**config.mk**
```make
export PLATFORM = ihp-sg13g2
export DESIGN_NAME = bcd_seg_scan
export DESIGN_NICKNAME = d
export VERILOG_FILES = /design/src/rtl/bcd_seg_scan.sv
export SDC_FILE = /design/constraint.sdc
export NUM_CORES = 1
export LEC_CHECK = 0
export BUFFER_PORTS_ARGS = -buffer_cell sg13g2_buf_2
export CORE_MARGIN = 24
export CORE_UTILIZATION = 51
export DETAILED_ROUTE_END_ITERATION = 8
export PLACE_DENSITY = 0.77
export SLEW_MARGIN = 20
export SYNTH_ARGS = -nofsm -noshare
export SYNTH_HDL_FRONTEND = slang
export SYNTH_SLANG_ARGS = --single-unit
```
**constraint.sdc**
```tcl
create_clock -name clk -period 1.1 [get_ports clk]
set_clock_uncertainty 0.1 [all_clocks]
set_input_delay 0.22 -clock clk [delete_from_list [all_inputs] [get_ports clk]]
set_output_delay 0.22 -clock clk [all_outputs]
set_load 0.05 [all_outputs]
```
**src/rtl/bcd_seg_scan.sv**
```systemverilog
// bcd_seg_scan: drives a 2-digit multiplexed 7-segment display from a 5-bit BCD value.
//   The value is captured on a load strobe and the two digits are shown in turn,
//   each for SCAN_DIV clocks. A leading zero can be blanked, and a units digit
//   greater than 9 is shown as a dash and flagged on err.
// Ports:
//   clk    in   1  system clock, rising edge
//   rst_n  in   1  asynchronous active-low reset (release expected synchronous to clk)
//   p      in   5  BCD value; p[4] tens, p[3:0] units
//   ld     in   1  load strobe; p is captured on any edge with ld=1
//   en     in   1  scan enable; 0 blanks the display and freezes the scan
//   seg    out  7  segment drive, gfedcba
//   an     out  2  digit enable; an[0] units, an[1] tens
//   err    out  1  units digit of the last load was greater than 9
module bcd_seg_scan #(
    parameter int unsigned SCAN_DIV       = 50000,
    parameter bit          SEG_ACTIVE_LOW = 1'b1,
    parameter bit          BLANK_LZ       = 1'b1
) (
    input  logic       clk,
    input  logic       rst_n,
    input  logic [4:0] p,
    input  logic       ld,
    input  logic       en,
    output logic [6:0] seg,
    output logic [1:0] an,
    output logic       err
);

    localparam int unsigned CNT_W   = $clog2(SCAN_DIV);
    localparam logic [CNT_W-1:0] CNT_MAX = CNT_W'(SCAN_DIV - 1);
    localparam logic [6:0]  SEG_OFF = SEG_ACTIVE_LOW ? 7'h7F : 7'h00;
    localparam logic [1:0]  AN_OFF  = SEG_ACTIVE_LOW ? 2'b11 : 2'b00;
    localparam logic [6:0]  SEG_DASH = 7'b1000000;

    typedef enum logic {
        DIG_UNITS = 1'b0,
        DIG_TENS  = 1'b1
    } digit_e;

    digit_e           idx_q, idx_d;
    logic [CNT_W-1:0] cnt_q, cnt_d;
    logic [4:0]       val_q, val_d;
    logic             err_q, err_d;
    logic [6:0]       seg_q, seg_d;
    logic [1:0]       an_q,  an_d;
    logic             tick_c;
    logic [6:0]       seg_hi_c;
    logic [1:0]       an_hi_c;

    // Active-high gfedcba pattern; anything above 9 renders as a dash.
    function automatic logic [6:0] decode(input logic [3:0] d);
        logic [6:0] s;
        s = SEG_DASH;
        case (d)
            4'd0: s = 7'b0111111;
            4'd1: s = 7'b0000110;
            4'd2: s = 7'b1011011;
            4'd3: s = 7'b1001111;
            4'd4: s = 7'b1100110;
            4'd5: s = 7'b1101101;
            4'd6: s = 7'b1111101;
            4'd7: s = 7'b0000111;
            4'd8: s = 7'b1111111;
            4'd9: s = 7'b1101111;
            default: s = SEG_DASH;
        endcase
        return s;
    endfunction

    // State and output registers.
    always_ff @(posedge clk or negedge rst_n) begin
        if (!rst_n) begin
            idx_q <= DIG_UNITS;
            cnt_q <= '0;
            val_q <= '0;
            err_q <= 1'b0;
            seg_q <= SEG_OFF;
            an_q  <= AN_OFF;
        end else begin
            idx_q <= idx_d;
            cnt_q <= cnt_d;
            val_q <= val_d;
            err_q <= err_d;
            seg_q <= seg_d;
            an_q  <= an_d;
        end
    end

    // Next-state: latch, scan counter/digit select, and display pattern.
    always_comb begin
        idx_d    = idx_q;
        cnt_d    = cnt_q;
        val_d    = val_q;
        err_d    = err_q;
        seg_hi_c = 7'b0000000;
        an_hi_c  = 2'b00;
        tick_c   = (cnt_q == CNT_MAX);

        if (ld) begin
            val_d = p;
            err_d = (p[3:0] > 4'd9);
        end

        if (en) begin
            if (tick_c) begin
                cnt_d = '0;
                idx_d = (idx_q == DIG_UNITS) ? DIG_TENS : DIG_UNITS;
            end else begin
                cnt_d = cnt_q + CNT_W'(1);
            end
        end

        // Output follows the current registered digit; at most one an bit is ever active.
        if (en) begin
            case (idx_q)
                DIG_UNITS: begin
                    an_hi_c  = 2'b01;
                    seg_hi_c = decode(val_q[3:0]);
                end
                DIG_TENS: begin
                    if (!(BLANK_LZ && !val_q[4])) begin
                        an_hi_c  = 2'b10;
                        seg_hi_c = decode({3'b000, val_q[4]});
                    end
                end
                default: begin
                    an_hi_c  = 2'b00;
                    seg_hi_c = 7'b0000000;
                end
            endcase
        end

        seg_d = SEG_ACTIVE_LOW ? ~seg_hi_c : seg_hi_c;
        an_d  = SEG_ACTIVE_LOW ? ~an_hi_c  : an_hi_c;
    end

    assign seg = seg_q;
    assign an  = an_q;
    assign err = err_q;

endmodule

```
==> results of run 1 <==
-- sequential cells by signal (all words and copies together) (netlist names) --
signal  cells
idx_q       1
an          2
cnt_q      16
seg         7
err         1
val_q       5
-- cells in the final DEF (no fill, tap or decap), types with 5 or more instances in the layout --
cell,n
dfrbpq_1,24
nand4_1,5
nand3_1,8
nand2_1,8
nor2_1,12
buf_2,22
a21oi_1,8
buf_1,21
o21ai_1,10
xnor2_1,13
inv_1,15
dfrbpq_2,8
buf_4,10
-- worst min-delay path, stage by stage --
cell and delay, ns:
buf_2 0.06, nand2_1 0.04, o21ai_1 0.04
-- layer usage --
metal | up-vias | track usage (%)
Metal1 | 598 | -
Metal2 | 488 | 11.08
Metal3 | 17 | 6.838
Metal4 | 0 | 0.1327
Metal5 | - | 0
-- cell usage after synthesis, drive strengths merged --
master  instances  area, sq um
dfrbpq         32         1568
inv            15        81.65
xnor2          13        188.7
nor2           12        87.09
o21ai          10        90.72
nand2           9        68.95
a21oi           8        72.58
nand3           8        72.58
nand4           5        54.43
buf             4        29.03
nor3            4        43.55
xor2            4        58.06
mux2            3        54.43
nand2b          3        27.22
nor4            3        43.55
or2             2        18.14
a21o            1        12.70
a22oi           1        10.85
and2            1        9.072
and3            1        12.70
and4            1        16.33
or4             1        14.52
-- per-stage QoR --
step	instance area (sq um)	setup TNS, ns	setup slack (ns)	total power, W	cells
after CTS	3097	0	0.01069	0.002869	187
after global placement	2945	-0.03411	-0.01373	0.002287	178
after detailed placement	2945	-0.1038	-0.07150	0.002307	178
after global routing	3146	-0.07464	-0.03044	0.003026	190
after floorplan	2635	0	0.02043	0.002157	141
final	3146	0	0.02662	0.002900	190
-- repair_timing --
action / 4_1_cts / 5_1_grt
pin swaps: 1 / 11
resized for setup: 4 / 9
endpoints found under the setup margin: 3 / 8
setup buffers: 0 / 4
-- cells by family after synthesis --
logic type      Yosys count  synth area share (%)
compound gates           20                 7.092
simple gates             50                 17.77
flops                    32                 59.50
mux                       3                 2.066
buf+inv                  19                 4.201
xor+xnor                 17                 9.367
-- area by class of cell --
type / count / area [sq um] / area share [%]
Sequential cell: 32 / 1582 / 50.29
Multi-Input combinational cell: 90 / 985.2 / 31.31
Timing Repair Buffer: 44 / 366.5 / 11.65
Clock buffer: 9 / 130.6 / 4.152
Inverter: 15 / 81.65 / 2.595
-- power groups by stage --
stage                     Sequential, W  Clock [W]  Combinational (W)
final                           0.00194   0.000549           0.000411
after global routing            0.00196   0.000613           0.000458
after CTS                       0.00192   0.000559           0.000389
after detailed placement        0.00193          0           0.000378
after global placement          0.00192          0           0.000371
after floorplan                 0.00192          0           0.000240
-- worst max path at each step --
stage	cells after the start	to
finish	5	cnt_q[13]
detailed placement	6	cnt_q[10]
floorplan	4	cnt_q[10]
CTS	5	cnt_q[14]
global route	5	cnt_q[13]
global placement	6	cnt_q[10]
==> results by group, run 1 <==
Timing
  • Number of setup violations in the final report: 0
  • Max-fanout violation count: 0
  • WHS: ~0.086 ns
  • Final worst path period need: 1.073 ns
  • Actual slew at the worst max-slew pin: approximately 0.22 ns
  • Final period util: between 90% and 100%
  • Hold Violations, Final: 0
  • RSZ-0062 raised after global routing: yes
  • Slew Limit Headroom: between 90 and 100%
  • Max-slew violations: 0
  • Upper clock frequency limit: 0.9316 GHz

Worst hold path
  • Hold Crit Endpoint: val_q[3]
  • Hold Crit Start: p[3]
  • Classification of the worst-slack hold path: primary input to flop
  • Worst hold stages: 3

Critical path
  • Critical path capture point type: flop
  • Buffers plus inverters on the worst setup path: 1
  • Crit path kind: flop to flop
  • Critical Path Fanout Max: 4
  • Worst Reg-to-Reg Cells: 5
  • Crit-path slowest cell: dfrbpq_1
  • Critical Path Start Type: flop
  • Family with the most delay on the worst path: simple AND/OR/NAND/NOR gates
  • CP cell instances: nand4_1 -> buf_2 -> nor3_2 -> nand3_1 -> xnor2_1
  • Critical path required time: between 1 and 1.5 ns
  • CP peak stage delay: approximately 0.22 ns
  • Setup slack, reg-to-reg: around 0.027 ns
  • R2r endpoint: cnt_q[13]
  • Reg2reg start: cnt_q[9]
  • Worst setup path startpoint: cnt_q[9]
  • Crit path arrival time: about 1.1 ns

Detailed routing
  • Total Wirelength: ~4.2 mm
  • Uppermost layer routed: Metal4
  • Pre-antenna DRT Iters: 4
  • Metal4 wire length: slightly above 80 microns
  • Vias/cell: 5.805
  • Via Count: 1103
  • # DRC: 0
  • Routed WL per cell: between 20 and 25 microns
  • DRT iter0 DRCs: 50
  • Final ANT Viol Nets: 0
  • Metal3 WL: about 1.9 mm
  • Wl on Metal2: 2.267 mm

GRT
  • Largest net degree at the start of global routing: 9
  • Initial antenna violation count: 0
  • Tot GR Track Use: 4.383%
  • First-pass GRT wire length: ~6.8 mm
  • Global route overflow: 0
  • Vias in the first global route: 1156

Outcome
  • Status: finished, final reports clean

Place
  • RePlAce Congestion: slightly above 0.5
  • IO Port Bufs: 18
  • Detailed Place HPWL: ~3.0 mm

Clock tree
  • Clock Latency Late Sink: roughly 0.21 ns
  • Number of CTS-inserted buffers: 9
  • H-tree depth: 3
  • Hold_buf cts: 0
  • CTS Buffer Depth: 2
  • CTS sink count: 32
  • Clock Tree Root: buf_4
  • Clk slew on worst S/H paths: about 0.040 ns
  • CTS tree: built

Pwr
  • Internal power: roughly 0.0023 W
  • Switching share of power: 20.49%
  • Logic pwr share: 14.2%
  • Peak supply drop: slightly above 7 mV
  • Clock share of power: 18.9%
  • Sequential share of power: 66.9%
  • Leak: about 120 nW
  • Sw power: between 0.0005 and 0.0006 W
  • Power Density: a little over 900 mW/mm^2

Die
  • Initial Utilization: a little over half
  • FP Rows: 18
  • Die area: between 0.01 and 0.015 sq mm
  • Die height: ~120 microns
  • Top Ports: 19
  • Core box area: between 0.004 and 0.005 sq mm
  • Taps Inserted: 0
  • DIE WIDTH: approximately 120 microns

Yosys
  • Synthesis Warnings: 1
  • Sequential area share after synthesis: between 50% and 60%
  • Mean post-synth cell area: approximately 19 sq um
  • Synth Register Bits: 32
  • Post-Syn Area: approximately 0.0026 sq mm
  • Netlist cell types: 25
  • Synthesized instance count: roughly 140
  • Syn nets: 150

Final layout
  • Share of post-route cells with drive strength above 1: between 20% and 30%
  • Layout area overhead: 19.42%
  • # fillers: around 240
  • Nets: approximately 200
  • ANT cells: 0
  • Post-layout util: around 65%

Run
  • Max-cap violations: 0
No activity file was read; power rests on OpenSTA's default activity.
==> inputs of run 2 (changes only) <==
Settings changed: GPL_TIMING_DRIVEN set to 0.
==> run 2 against run 1 <==
Compared with the run above:
- global-route usage decreased by 0.14 points
- setup slack better by 0.022 ns
- flip-flop and latch count unchanged
- register-to-register slack improved by 0.02 ns
- fmax is 2.1% higher
- first-iteration DRC count rose by 40%
- combinational power fell by 4%
- via count increased by 5.8%
- clock-buffer cell count did not move
- hold slack got worse by 0.012 ns
- non-clock buffer count is 3 higher
- critical endpoint is now cnt_q[6]
- largest cell class unchanged
==> results by group, run 2 (synthesis gave the netlist of run 1 again) <==
Timing
  • Upper clock frequency limit: between 0.9 and 1 GHz
  • WHS: 0.07386 ns
  • Max-fanout violation count: 0
  • Max-slew violations: 0
  • Slew Limit Headroom: roughly 90%
  • Number of setup violations in the final report: 0
  • Setup TNS: 0 ns
  • Final period util: between 90 and 100%
  • Final worst path period need: around 1.1 ns
  • Hold Violations, Final: 0
  • Actual slew at the worst max-slew pin: 0.2266 ns

Clock tree
  • Clk slew on worst S/H paths: about 0.04 ns
  • H-tree depth: 3
  • CTS tree: built
  • Clock Latency Late Sink: roughly 0.22 ns
  • CTS sink count: 32
  • Clock Tree Root: buf_4
  • Number of CTS-inserted buffers: 9
  • CTS Buffer Depth: 2

Detailed routing
  • Via Count: 1167
  • Final ANT Viol Nets: 0
  • Vias/cell: approximately 6.0
  • Pre-antenna DRT Iters: 4
  • Total Wirelength: ~4.3 mm
  • Routed WL per cell: about 22 microns
  • DRT iter0 DRCs: 70
  • # DRC: 0

Final layout
  • Post-route cell area: approximately 0.0032 sq mm
  • Post-layout util: between 60% and 70%
  • # fillers: 239
  • Commonest non-fill, non-tap cell in the layout: buf_1
  • Max reg flops: 16
  • Layout area overhead: 21.07%
  • Most frequent cells in the layout: 24 x buf_1, 21 x dfrbpq_1, 21 x buf_2, 15 x inv_1, 13 x xnor2_1
  • Nets: slightly above 200
  • Reg with most FFs: cnt_q
  • ANT cells: 0
  • Share of post-route cells with drive strength above 1: roughly 27%

Die
  • Die area: 0.01437 sq mm
  • DIE WIDTH: between 100 and 150 microns
  • Taps Inserted: 0
  • Top Ports: 19
  • Die height: 119.9 microns
  • Core box area: ~0.005 sq mm
  • FP Rows: 18
  • Initial Utilization: 54.14%

GRT
  • Vias in the first global route: ~1100
  • Global route overflow: 0
  • Initial antenna violation count: 0
  • Largest net degree at the start of global routing: 9
  • First-pass GRT wire length: around 6.6 mm
  • Tot GR Track Use: under 10%

Critical path
  • Critical path capture point type: flop
  • Worst setup path startpoint: cnt_q[12]
  • Crit path arrival time: 1.05 ns
  • Crit-path slowest cell: dfrbpq_2
  • Critical path required time: approximately 1.1 ns
  • Reg2reg start: cnt_q[12]
  • Critical Path Start Type: flop
  • CP peak stage delay: around 0.20 ns
  • Crit path kind: flop to flop
  • Setup slack, reg-to-reg: just under 0.05 ns
  • Critical Path Fanout Max: 4
  • CP cell instances: nor2_1 -> nand3_1 -> nor4_2 -> buf_2 -> buf_2 -> nor2_1

Pwr
  • Peak supply drop: 7.715 mV
  • Power Density: around 910 mW/mm^2
  • Leak: roughly 120 nW

Place
  • Detailed Place HPWL: between 2 and 3 mm
  • IO Port Bufs: 17
  • RePlAce Congestion: slightly above 0.5
  • Placed instance area: 0.002840 sq mm

Outcome
  • Status: finished, final reports clean

Worst hold path
  • Hold Crit Start: p[3]
  • Classification of the worst-slack hold path: primary input to flop

Run
  • Max-cap violations: 0
## run 2: cell count changes in the layout (fill, tap and decap cells not counted)
cell,previous run,this run
buf_2,22,21
buf_1,21,24
buf_4,10,11
dfrbpq_1,24,21
dfrbpq_2,8,11
nor2_1,12,9
nor2_2,0,3
## run 2: worst paths after layout
check                      endpoint  cells past startpoint
setup / recovery           cnt_q[6]                      6
hold / removal             val_q[3]                      3
setup reg to reg           cnt_q[6]                      6
hold reg to reg            cnt_q[2]                      1
max in group asynchronous    seg[1]                      4
min in group asynchronous    seg[5]                      2
## run 2: power by group
part / internal, W / total [W] / switching [W]
Clock: 0.000298 / 0.000553 / 0.000254
Combinational: 0.000174 / 0.000396 / 0.000222
Sequential: 0.00183 / 0.00194 / 0.000106
Total: 0.00231 / 0.00289 / 0.000583
## run 2: critical path: cells and delay by family, from the launching register on
| family | cells | cell delay [ns] |
|---|---|---|
| buf+inv | 2 | 0.22 |
| flops | 1 | 0.20 |
| simple gates | 4 | 0.42 |
## run 2: repair_timing
action / CTS / global route
hold buffers: 0 / 0
resized for setup: 4 / 15
setup buffers: 5 / 14
gates cloned: 0 / 0
endpoints found under the hold margin: 0 / 0
pin swaps: 2 / 10
setup endpoints to repair: 10 / 11
## run 2: area by class of cell
type	instances	area (sq um)	share of cell area [%]
Buffer	4	36.29	1.138
Multi-Input combinational cell	90	996.1	31.23
Inverter	15	81.65	2.560
Sequential cell	32	1588	49.77
Timing Repair Buffer	43	357.4	11.21
Clock buffer	9	130.6	4.096
## run 2: routing by layer
layer	up-vias	wire length, microns	track usage [%]	part of all wire (%)
Metal2	533	2130	10.12	50
Metal4	0	146	0	3.4
Metal5	-	0	0	0
Metal1	602	-	-	-
Metal3	32	1982	7.166	47
## run 2: stage by stage
step	worst slack (ns)	cells	power (W)
after global placement	-0.1974	158	0.002246
after floorplan	0.02043	141	0.002157
after global routing	-0.01424	193	0.003016
after CTS	0.01202	179	0.002845
final	0.04874	193	0.002889
after detailed placement	-0.1928	165	0.002274
==> inputs of run 3 (changes only) <==
Settings changed: CELL_PAD_IN_SITES_DETAIL_PLACEMENT set to 0, CELL_PAD_IN_SITES_GLOBAL_PLACEMENT set to 1, CORE_UTILIZATION 51 to 42, PLACE_DENSITY 0.77 to unset, PLACE_DENSITY_LB_ADDON set to 0.1.
==> run 3 against run 2 <==
Compared with the run above:
- critical path depth is the same
- register-to-register slack worse by 0.04 ns
- clock-buffer cell count did not move
- sequential share of layout area up 1.0 points
- final cell count shrank 4.1%
- critical path type unchanged
- critical endpoint is now cnt_q[12]
- largest cell class unchanged
==> results by group, run 3 (synthesis gave the netlist of run 1 again) <==
Detailed routing
  • Pre-antenna DRT Iters: 4
  • Metal3 WL: about 2.0 mm
  • # DRC: 0
  • Uppermost layer routed: Metal4
  • DRT iter0 DRCs: between 50 and 60
  • Wl on Metal2: about 2.2 mm
  • Via Count: 1100
  • Metal4 wire length: roughly 86 microns
  • Vias/cell: approximately 6
  • Routed WL per cell: ~23 microns
  • Final ANT Viol Nets: 0
  • Total Wirelength: 4.269 mm

Final layout
  • ANT cells: 0
  • # fillers: about 350
  • Share of post-route cells with drive strength above 1: around 29%
  • Nets: approximately 200
  • Reg with most FFs: cnt_q
  • Post-layout util: between 50% and 60%
  • Most frequent cells in the layout: 20 x dfrbpq_1, 20 x buf_2, 17 x buf_1, 14 x inv_1, 13 x xnor2_1
  • Non-Filler Instances: roughly 190
  • Max reg flops: 16
  • Layout area overhead: 18.80%

Timing
  • Hold Violations, Final: 0
  • Upper clock frequency limit: 0.9159 GHz
  • WHS: around 0.074 ns
  • Max-fanout violation count: 0
  • Number of setup violations in the final report: 0
  • Final worst path period need: ~1.1 ns
  • Actual slew at the worst max-slew pin: 0.2485 ns
  • Max-slew violations: 0
  • Slew Limit Headroom: around nine tenths
  • RSZ-0062 raised after global routing: yes
  • Final period util: slightly below 100%

Pwr
  • Leak: 191.2 nW
  • Internal power: approximately 0.0023 W
  • Total power: around 0.0029 W
  • Peak supply drop: between 8 and 9 mV
  • Switching share of power: between 20% and 30%
  • Sw power: a little under 0.0006 W
  • Logic pwr share: between 10 and 15%
  • Clock share of power: between 10% and 20%
  • Power Density: around 930 mW/mm^2
  • Sequential share of power: roughly 67%

Critical path
  • Crit path kind: flop to flop
  • Critical path required time: 1.10 ns
  • Critical path capture point type: flop
  • Critical Path Start Type: flop
  • Critical Path Fanout Max: 6
  • Crit path arrival time: between 1 and 1.5 ns

Die
  • Core box area: 0.005988 sq mm
  • Taps Inserted: 0
  • Top Ports: 19
  • FP Rows: 20
  • Initial Utilization: approximately 44%
  • Die height: 127.2 microns
  • Die area: between 0.015 and 0.02 sq mm
  • DIE WIDTH: around 130 microns

Clock tree
  • Clock Latency Late Sink: 0.22 ns
  • Clock Tree Root: buf_4
  • CTS sink count: 32
  • Clk slew on worst S/H paths: approximately 0.040 ns
  • CTS tree: built
  • Number of CTS-inserted buffers: 9
  • CTS Buffer Depth: 2
  • H-tree depth: 3
  • Hold_buf cts: 0

GRT
  • First-pass GRT wire length: 6.544 mm
  • Initial antenna violation count: 0
  • Global route overflow: 0
  • Vias in the first global route: between 1000 and 1500
  • Tot GR Track Use: about 3.8%
  • Largest net degree at the start of global routing: 9

Worst hold path
  • Classification of the worst-slack hold path: primary input to flop

Run
  • Max-cap violations: 0

Place
  • Inst Count DP: 165
  • RePlAce Congestion: about 0.5
  • IO Port Bufs: 17
  • Detailed Place HPWL: about 3.0 mm

Outcome
  • Status: finished, final reports clean
==> run 3: changes by cell type in the layout (fill, tap and decap cells not counted), sizes merged <==
cell,before,now
buf,56,48
==> run 3: worst max-delay path, stage by stage (launching register included) <==
cell and delay [ns]:
dfrbpq_2 0.22, nand4_1 0.13, buf_4 0.13, nor3_2 0.11, buf_2 0.11, nand2_1 0.07
xnor2_1 0.10
==> run 3: metrics by stage <==
step                      setup WS (ns)  cell area (sq um)  TNS, ns
after floorplan                 0.02043               2635        0
after global placement          -0.2217               2789   -1.355
after detailed placement        -0.1969               2840   -2.916
after CTS                      0.003002               3012        0
after global routing           -0.04935               3130  -0.2535
final                          0.008129               3130        0
==> run 3: area by class of cell <==
type                       count  area, sq um  share of cell area, %
multi-input combinational     90        992.5                  31.71
buffer                         4        36.29                  1.159
clock buffer                   9        130.6                  4.174
timing repair buffer          35        297.6                  9.507
inverter                      15        83.46                  2.667
sequential                    32         1589                  50.78
==> run 3: final timing paths <==
kind	start	endpoint	slack, ns	cells after the start
min	p[1]	val_q[1]	0.07	3
min reg2reg	idx_q	idx_q	0.18	1
max	cnt_q[4]	cnt_q[12]	0.008	6
max reg2reg	cnt_q[4]	cnt_q[12]	0.008	6
max in group asynchronous	rst_n	val_q[4]	0.14	4
min in group asynchronous	rst_n	val_q[3]	0.19	2
==> run 3: what timing repair did <==
item                       CTS  global route
setup endpoints to repair   10             9
pin swaps                    2            14
setup buffers                4             7
gates resized for setup      3            19
gates cloned                 0             0
==> run 3: routing by layer <==
metal,global-route usage (%),up-vias
Metal5,0,-
Metal4,0,0
Metal3,6.673,21
Metal2,8.711,495
Metal1,-,584
==> run 3: power groups by stage <==
stage,Sequential [W],Combinational [W],Clock (W)
after floorplan,0.00192,0.000240,0
after global placement,0.00193,0.000322,0
after detailed placement,0.00194,0.000334,0
after CTS,0.00194,0.000345,0.000575
after global routing,0.00196,0.000446,0.000624
final,0.00195,0.000394,0.000556
